==> config.mk <==
export PLATFORM = ihp-sg13g2
export DESIGN_NAME = apb_xfer_ctrl_flat
export DESIGN_NICKNAME = d
export VERILOG_FILES = /design/src/rtl/apb_xfer_ctrl_if.sv /design/src/rtl/apb_xfer_ctrl.sv /design/src/flat_wrapper.sv
export SDC_FILE = /design/constraint.sdc
export NUM_CORES = 1
export LEC_CHECK = 0
export BUFFER_PORTS_ARGS = -buffer_cell sg13g2_buf_2
export CAP_MARGIN = 0
export CORE_MARGIN = 22
export CORE_UTILIZATION = 50
export DETAILED_ROUTE_END_ITERATION = 10
export PLACE_DENSITY = 0.82
export SLEW_MARGIN = 20
export SYNTH_ARGS = -nofsm -noshare
export SYNTH_HDL_FRONTEND = slang
export SYNTH_SLANG_ARGS = --single-unit
export TNS_END_PERCENT = 10
==> constraint.sdc <==
create_clock -name clk -period 1.4 [get_ports clk]
set_input_delay 0.14 -clock clk [delete_from_list [all_inputs] [get_ports clk]]
set_output_delay 0.14 -clock clk [all_outputs]
set_load 0.05 [all_outputs]
==> src/rtl/apb_xfer_ctrl_if.sv <==
// apb_xfer_ctrl_if: pipeline request/response and APB bus signals of the APB transfer controller
//   req_*    : memory-stage load/store request (req_vld, req_wr, req_addr, req_wdata)
//   stall_req: pipeline stall request to the hazard unit
//   rsp_*    : one-cycle completion pulse with read data and error flag
//   busy, err_cnt : debug status
//   P*       : APB master-side bus signals
interface apb_xfer_ctrl_if;
    logic        req_vld;
    logic        req_wr;
    logic [31:0] req_addr;
    logic [31:0] req_wdata;
    logic        stall_req;
    logic        rsp_vld;
    logic [31:0] rsp_rdata;
    logic        rsp_err;
    logic        busy;
    logic [7:0]  err_cnt;
    logic        PSEL;
    logic        PENABLE;
    logic        PWRITE;
    logic [31:0] PADDR;
    logic [31:0] PWDATA;
    logic        PREADY;
    logic        PSLVERR;
    logic [31:0] PRDATA;

    modport master (
        input  req_vld, req_wr, req_addr, req_wdata, PREADY, PSLVERR, PRDATA,
        output stall_req, rsp_vld, rsp_rdata, rsp_err, busy, err_cnt,
               PSEL, PENABLE, PWRITE, PADDR, PWDATA
    );

    modport slave (
        output req_vld, req_wr, req_addr, req_wdata, PREADY, PSLVERR, PRDATA,
        input  stall_req, rsp_vld, rsp_rdata, rsp_err, busy, err_cnt,
               PSEL, PENABLE, PWRITE, PADDR, PWDATA
    );
endinterface

==> src/rtl/apb_xfer_ctrl.sv <==
// apb_xfer_ctrl: runs one APB SETUP/ACCESS transfer per memory-stage request, stalling the pipeline meanwhile
//   clk   : core clock, rising edge
//   rst_n : asynchronous active-low reset
//   bus   : apb_xfer_ctrl_if.master (request, response, status and APB signals)
//   TIMEOUT : ACCESS wait cycles tolerated without PREADY before abort (1..255)
module apb_xfer_ctrl #(
    parameter int unsigned TIMEOUT = 255
) (
    input logic              clk,
    input logic              rst_n,
    apb_xfer_ctrl_if.master  bus
);
    localparam logic [1:0] IDLE   = 2'd0;
    localparam logic [1:0] SETUP  = 2'd1;
    localparam logic [1:0] ACCESS = 2'd2;
    localparam logic [1:0] DONE   = 2'd3;

    logic [1:0]  state, nxt;
    logic [7:0]  wait_cnt, err_cnt;
    logic        psel, penable, pwrite, rsp_vld, rsp_err, busy;
    logic [31:0] paddr, pwdata, rsp_rdata;
    logic        tmo, fin_err;

    assign tmo     = wait_cnt == 8'(TIMEOUT);
    assign fin_err = bus.PREADY ? bus.PSLVERR : 1'b1;

    always_comb
        nxt = state == IDLE   ? (bus.req_vld ? SETUP : IDLE) :
              state == SETUP  ? ACCESS :
              state == ACCESS ? ((bus.PREADY || tmo) ? DONE : ACCESS) :
                                IDLE;

    // Control outputs are registered from the next state so they align with the state they describe.
    always_ff @(posedge clk or negedge rst_n) begin
        if (!rst_n) begin
            state     <= IDLE;
            psel      <= 1'b0;
            penable   <= 1'b0;
            pwrite    <= 1'b0;
            paddr     <= '0;
            pwdata    <= '0;
            rsp_vld   <= 1'b0;
            rsp_err   <= 1'b0;
            rsp_rdata <= '0;
            err_cnt   <= '0;
            wait_cnt  <= '0;
            busy      <= 1'b0;
        end else begin
            state   <= nxt;
            psel    <= nxt == SETUP || nxt == ACCESS;
            penable <= nxt == ACCESS;
            rsp_vld <= nxt == DONE;
            busy    <= nxt != IDLE;
            if (state == IDLE && bus.req_vld) begin
                pwrite <= bus.req_wr;
                paddr  <= bus.req_addr;
                pwdata <= bus.req_wdata;
            end
            if (state == SETUP)
                wait_cnt <= '0;
            else if (state == ACCESS && !bus.PREADY && !tmo)
                wait_cnt <= wait_cnt + 8'd1;
            if (state == ACCESS && nxt == DONE) begin
                rsp_rdata <= (bus.PREADY && !pwrite) ? bus.PRDATA : 32'd0;
                rsp_err   <= fin_err;
                if (fin_err && err_cnt != 8'hFF)
                    err_cnt <= err_cnt + 8'd1;
            end
        end
    end

    // Combinational so the request cycle itself stalls; released in DONE so the pipeline advances as DONE ends.
    assign bus.stall_req = bus.req_vld && state != DONE;
    assign bus.rsp_vld   = rsp_vld;
    assign bus.rsp_rdata = rsp_rdata;
    assign bus.rsp_err   = rsp_err;
    assign bus.busy      = busy;
    assign bus.err_cnt   = err_cnt;
    assign bus.PSEL      = psel;
    assign bus.PENABLE   = penable;
    assign bus.PWRITE    = pwrite;
    assign bus.PADDR     = paddr;
    assign bus.PWDATA    = pwdata;
endmodule
==> src/flat_wrapper.sv <==
// flat-port wrapper written by rule: the top's interface ports become plain ports
module apb_xfer_ctrl_flat 
#(
    parameter int unsigned TIMEOUT = 255
)
  (clk, rst_n, bus_req_vld, bus_req_wr, bus_req_addr, bus_req_wdata, bus_PREADY, bus_PSLVERR, bus_PRDATA, bus_stall_req, bus_rsp_vld, bus_rsp_rdata, bus_rsp_err, bus_busy, bus_err_cnt, bus_PSEL, bus_PENABLE, bus_PWRITE, bus_PADDR, bus_PWDATA);
  apb_xfer_ctrl_if bus_i ();
  input logic clk;
  input logic rst_n;
  input wire logic [$bits(bus_i.req_vld)-1:0] bus_req_vld;
  input wire logic [$bits(bus_i.req_wr)-1:0] bus_req_wr;
  input wire logic [$bits(bus_i.req_addr)-1:0] bus_req_addr;
  input wire logic [$bits(bus_i.req_wdata)-1:0] bus_req_wdata;
  input wire logic [$bits(bus_i.PREADY)-1:0] bus_PREADY;
  input wire logic [$bits(bus_i.PSLVERR)-1:0] bus_PSLVERR;
  input wire logic [$bits(bus_i.PRDATA)-1:0] bus_PRDATA;
  output wire logic [$bits(bus_i.stall_req)-1:0] bus_stall_req;
  output wire logic [$bits(bus_i.rsp_vld)-1:0] bus_rsp_vld;
  output wire logic [$bits(bus_i.rsp_rdata)-1:0] bus_rsp_rdata;
  output wire logic [$bits(bus_i.rsp_err)-1:0] bus_rsp_err;
  output wire logic [$bits(bus_i.busy)-1:0] bus_busy;
  output wire logic [$bits(bus_i.err_cnt)-1:0] bus_err_cnt;
  output wire logic [$bits(bus_i.PSEL)-1:0] bus_PSEL;
  output wire logic [$bits(bus_i.PENABLE)-1:0] bus_PENABLE;
  output wire logic [$bits(bus_i.PWRITE)-1:0] bus_PWRITE;
  output wire logic [$bits(bus_i.PADDR)-1:0] bus_PADDR;
  output wire logic [$bits(bus_i.PWDATA)-1:0] bus_PWDATA;
  assign bus_i.req_vld = bus_req_vld;
  assign bus_i.req_wr = bus_req_wr;
  assign bus_i.req_addr = bus_req_addr;
  assign bus_i.req_wdata = bus_req_wdata;
  assign bus_i.PREADY = bus_PREADY;
  assign bus_i.PSLVERR = bus_PSLVERR;
  assign bus_i.PRDATA = bus_PRDATA;
  assign bus_stall_req = bus_i.stall_req;
  assign bus_rsp_vld = bus_i.rsp_vld;
  assign bus_rsp_rdata = bus_i.rsp_rdata;
  assign bus_rsp_err = bus_i.rsp_err;
  assign bus_busy = bus_i.busy;
  assign bus_err_cnt = bus_i.err_cnt;
  assign bus_PSEL = bus_i.PSEL;
  assign bus_PENABLE = bus_i.PENABLE;
  assign bus_PWRITE = bus_i.PWRITE;
  assign bus_PADDR = bus_i.PADDR;
  assign bus_PWDATA = bus_i.PWDATA;
  apb_xfer_ctrl #(.TIMEOUT(TIMEOUT)) u_core (.clk(clk), .rst_n(rst_n), .bus(bus_i));
endmodule
==> results.toml, run 1 <==
[floorplan]
chipWidth_um = 178.7
core_um2 = 17780
taps = 0
start_util_pct = 51.03
die_area_um2 = 31940
rows = 35
die_y_um = 178.7
io_pins = 213

[global_routing]
grt_pass1_vias = 4609
grt_max_degree = 17
grt_overflow = 0
antenna_found_initial = 0
track_usage_pct = 11.25
grt_pass1_wl_um = 38460

[worst_hold_path]
hold_depth = 4
min_to = "u_core.bus.rsp_err"
hold_start = "bus_PSLVERR"
hold_path.class = "input pin to register"

[timing]
finClkSkew_ps = 14.81
period_minus_slack_ps = 1253
setup_viol_count_final = 0
final_hold_viol_count = 0
setup_tns_ps = 0
max_slew_margin_pct = 83.44
slew_violations = 0
hold-worst-slack_ps = 17.30
drv_fanout = 1
max_slew.worst_pin.slew_ps = 415.2
rsz0062_at_grt = "false"
fmax_mhz = 798.0
final.period_utilization_pct = 89.51

[critical_path]
timing.rr.start = "u_core.wait_cnt[1]"
crit_type = "register to register"
reg2reg_slack_ps = 150
critPathMaxFanout = 7
crit_arrival_ps = 1540
critPathLaunchType = "register"
rr_endpoint = "u_core.wait_cnt[5]"
r2r_cells = 5
crit_required_ps = 1690
endpoint_kind = "register"

[drt]
wl_metal4_um = 988
dr.pass1.iters = 4
wirelength_um = 27050
drcViolationCount = 0
metal2_length_um = 14200
drt_iter0_drc = 260
wl_metal3_um = 11840
post_drt_wl_per_cell_um = 35.68
num_vias = 4402
ant_nets = 0
via_per_inst = 5.807

[layout]
syn_to_final_growth_pct = 50.49
stdcell_area_um2 = 13660
nets = 854
fillers = 599
diodes = 0
drive_above_1_share_pct = 35.36

[placed_design]
hpwl_um = 16960
place_congestion = 0.6052
dpl_cell_area_um2 = 11120
place.port_buffers = 212

[synth]
syn-mean-instance-area_um2 = 25.78
synth_common_cells = "dfrbpq_1, mux2_1, and2_1, nand2_1, buf_1"
syn-num-nets = 454
synth_cells = 352
yosys_most_used_dff = "dfrbpq_1"
yosysTopAreaCell = "dfrbpq_1"
synth_area_um2 = 9074
ys_seq_area_share_pct = 64.79
ys_ff_latch = 120
synth_cell_type_count = 25
synth_top_area_share_pct = 64.79
yosysWarnings = 1
yosys-top-cells-area = "dfrbpq_1, mux2_1, and2_1"
yosysMostFrequentCell = "dfrbpq_1"

[cts]
htree_levels = 5
numCtsBuffers = 49
cts_buffer_depth = 3
cts_sinks = 120
clockRootBuffer = "buf_4"
cts.clk_slew.worst_paths_ps = 40
clock_latency_ps = 430
cts_tree = "done"

[outcome]
outcome = "finished, violations left"
violations = "fanout limit"

[flow_run]
maxCapViolCount = 0

[pwr]
power_density_nw_per_um2 = 1140
peakVddDrop_uv = 14710
design_power_total_uw = 15570
leakage_uw = 0.4091
[cell usage in the layout (no fill, tap or decap)]
cell type / count
a21o_1: 4
a21oi_1: 2
a221oi_1: 3
a22oi_1: 2
and2_1: 35
and2_2: 1
and3_1: 2
and4_1: 4
buf_1: 47
buf_2: 218
buf_4: 33
buf_8: 16
dfrbpq_1: 120
dlygate4sd3_1: 100
inv_1: 16
mux2_1: 99
nand2_1: 12
nand2b_1: 5
nand3_1: 9
nand4_1: 5
nor2_1: 6
nor2b_1: 1
nor3_1: 4
o21ai_1: 4
or4_1: 1
xnor2_1: 8
xor2_1: 1
[stage by stage]
| stage | cells | util [%] | setup slack (ps) |
|---|---|---|---|
| final | 758 | 76.80 | 146.8 |
| after global routing | 758 | 76.80 | 24.13 |
| after CTS | 758 | 76.79 | 112.6 |
| after detailed placement | 601 | 62.54 | 123.1 |
| after global placement | 601 | 62.54 | 155.9 |
| after floorplan | 352 | - | 175.1 |
[worst max-delay path by stage]
stage	startpoint	end	slack, ps	depth (start not counted)
2_1_floorplan	u_core.wait_cnt[1]	u_core.bus.rsp_err	180	7
3_3_place_gp	u_core.wait_cnt[1]	u_core.bus.rsp_rdata[8]	160	5
3_5_place_dp	u_core.wait_cnt[0]	u_core.bus.rsp_rdata[10]	120	5
4_1_cts	u_core.wait_cnt[0]	u_core.bus.rsp_rdata[10]	110	5
5_1_grt	u_core.wait_cnt[0]	u_core.wait_cnt[5]	20	5
6_report	u_core.wait_cnt[1]	u_core.wait_cnt[5]	150	5
[layout make-up]
class	count	area (um2)	area share, %
Clock buffer	49	856.4	6.272
Clock inverter	8	43.55	0.3189
Inverter	8	43.55	0.3189
Multi-Input combinational cell	208	2881	21.10
Sequential cell	120	5879	43.05
Timing Repair Buffer	365	3952	28.94
[sequential cells by signal, indices dropped and copies added, names as in the netlist]
signal                cells
u_core.bus.PADDR         32
u_core.bus.PWDATA        32
u_core.bus.rsp_rdata     32
u_core.bus.err_cnt        8
u_core.wait_cnt           8
u_core.state              2
u_core.bus.PENABLE        1
u_core.bus.PSEL           1
u_core.bus.PWRITE         1
u_core.bus.busy           1
u_core.bus.rsp_err        1
u_core.bus.rsp_vld        1
[per-layer routing]
metal   global-route usage (%)  part of all wire (%)  vias to the layer above
Metal1                       -                     -                     2135
Metal2                   28.86                    53                     2121
Metal3                   17.00                    44                      144
Metal4                  0.6648                   3.7                        2
Metal5                       0                 0.052                        -
[kinds of logic after synthesis]
kind of cell	synth area share, %
muxes	19.80
xor gates and xnor gates	1.440
and+or+nand+nor	8.638
AOI/OAI and AO/OA	1.879
buffers and inverters	3.459
DFF	64.79
[where the power goes]
group / internal, uW / switching, uW / total (uW)
logic: 2020 / 3560 / 5580
registers: 6570 / 605 / 7170
clock network: 1710 / 1100 / 2820
[critical path, cell delays in order, from the launching register on]
cell,delay [ps]
dfrbpq_1,230
and4_1,220
nand4_1,170
a22oi_1,260
inv_1,130
o21ai_1,100
[timing repair]
action                                  CTS  global route
setup buffers                             0             0
endpoints found under the setup margin    0             3
resized for setup                         0             1
hold buffers                            100             0
endpoints found under the hold margin   102             0
Note: power is estimated with default switching activity, not from simulation.
==> run 2: changes to the inputs <==
Settings changed: BUFFER_PORTS_ARGS -buffer_cell sg13g2_buf_2 to -buffer_cell sg13g2_buf_4.
==> run 2 against run 1 <==
Net effect: the run still ends with fanout limit unresolved; clock power barely moved; hold slack improved by 9.2 ps; core utilization rose by 6.9 points; largest cell class unchanged.
==> results.toml, run 2 (same netlist as run 1, synthesis figures left out) <==
[timing]
drv_fanout = 1
setup_tns_ps = 0
finClkSkew_ps = 17.87
fmax_mhz = 799.4
rsz0062_at_grt = "false"
max_slew_margin_pct = 83.47
final_hold_viol_count = 0
slew_violations = 0
setup_viol_count_final = 0
max_slew.worst_pin.slew_ps = 414.4
period_minus_slack_ps = 1251
final.period_utilization_pct = 89.36

[floorplan]
start_util_pct = 51.03
core_um2 = 17780
io_pins = 213
chipWidth_um = 178.7
die_area_um2 = 31940
rows = 35
taps = 0
die_y_um = 178.7

[cts]
cts.clk_slew.worst_paths_ps = 40
cts_buffer_depth = 3
clock_latency_ps = 430
clockRootBuffer = "buf_4"
cts_setup_buffers = 0
htree_levels = 5
cts_tree = "done"
numCtsBuffers = 49
cts_sinks = 120

[drt]
post_drt_wl_per_cell_um = 37.55
metal2_length_um = 14680
ant_nets = 0
drt_iter0_drc = 258
drcViolationCount = 0
via_per_inst = 5.836
wl_metal4_um = 1329
dr.pass1.iters = 4
num_vias = 4406
wl_metal3_um = 12340
wirelength_um = 28350

[placed_design]
dp.cells = 599
place.port_buffers = 212
hpwl_um = 17600
place_congestion = 0.6133

[flow_run]
maxCapViolCount = 0

[critical_path]
slowest_stage = "dfrbpq_1"
endpoint_kind = "register"
r2r_cells = 6
critPathMaxFanout = 8
slowest_delay_ps = 240
timing.rr.start = "u_core.wait_cnt[1]"
crit_path_start = "u_core.wait_cnt[1]"
crit_required_ps = 1700
crit_path_end = "u_core.bus.rsp_rdata[31]"
cp_cell_sequence = "nand4_1 -> o21ai_1 -> and2_2 -> buf_16 -> buf_2 -> mux2_1"
rr_endpoint = "u_core.bus.rsp_rdata[31]"
crit_arrival_ps = 1550
reg2reg_slack_ps = 150
crit_type = "register to register"
critPathLaunchType = "register"

[layout]
fin_cells = 755
diodes = 0
syn_to_final_growth_pct = 64.11
most-common-layout-cells = "buf_4, dfrbpq_1, mux2_1, dlygate4sd3_1, buf_1"
final_common_cell = "buf_4"
fillers = 485
drive_above_1_share_pct = 36.42
nets = 851

[global_routing]
antenna_found_initial = 0
grt_overflow = 0
grt_max_degree = 17
grt_pass1_wl_um = 40150
track_usage_pct = 11.87
grt_pass1_vias = 4705

[outcome]
violations = "fanout limit"
outcome = "finished, violations left"

[pwr]
peakVddDrop_uv = 12320
power_density_nw_per_um2 = 1103
leakage_uw = 0.3717

[worst_hold_path]
hold_path.class = "input pin to register"
hold_start = "bus_PSLVERR"
run 2: cell types whose count changed in the layout (fill, tap and decap cells not counted):
cell           delta
dlygate4sd3_1     -1
buf_1             -9
buf_2           -211
buf_16            +1
buf_8             +4
buf_4           +213
run 2: report_power, final:
| group | switching, uW | internal [uW] |
|---|---|---|
| Combinational | 3640 | 2710 |
| Sequential | 684 | 6570 |
| Clock | 1120 | 1710 |
| Total | 5440 | 11000 |
run 2: worst min path at each step:
stage	endpoint	slack, ps	depth (start not counted)
floorplan	u_core.bus.PADDR[0]	240	0
global placement	u_core.bus.err_cnt[3]	290	1
global route	u_core.bus.rsp_err	30	4
detailed placement	u_core.bus.err_cnt[3]	290	1
CTS	u_core.bus.rsp_err	20	4
finish	u_core.bus.rsp_err	30	4
run 2: critical path: cells and delay by family (launching register included):
kind / cells / cell delay, ps
buffers and inverters: 2 / 210
AOI/OAI and AO/OA: 1 / 150
and+or+nand+nor: 2 / 340
muxes: 1 / 180
DFF: 1 / 240
run 2: stage by stage:
stage	worst slack (ps)	cell area, um2	hold WS (ps)	util, %	power [uW]
after global routing	37.57	14890	28.04	83.74	16940
after global placement	232.1	12370	291.5	69.55	13060
after CTS	149.7	14890	18.96	83.74	16130
after detailed placement	166.1	12370	291.4	69.59	13160
after floorplan	175.1	9074	237.0	-	10750
final	149.0	14890	26.54	83.74	16430
run 2: area by class of cell:
class / count / area, um2 / share of cell area, %
Sequential cell: 120 / 5879 / 39.48
Timing Repair Buffer: 362 / 5187 / 34.84
Multi-Input combinational cell: 208 / 2881 / 19.35
Clock buffer: 49 / 856.4 / 5.751
Clock inverter: 8 / 43.55 / 0.2924
Inverter: 8 / 43.55 / 0.2924
run 2: repair_timing:
action | CTS | global route
setup endpoints to repair | 0 | 0
hold buffers | 99 | 0
resized for setup | 0 | 0
hold endpoints to repair | 99 | 0
run 2: routing by layer:
layer | vias to the layer above | global-route usage, % | part of all wire, %
Metal2 | 2116 | 30.83 | 52
Metal5 | - | 0 | 0
Metal3 | 150 | 17.86 | 44
Metal1 | 2140 | - | -
Metal4 | 0 | 0.4047 | 4.7
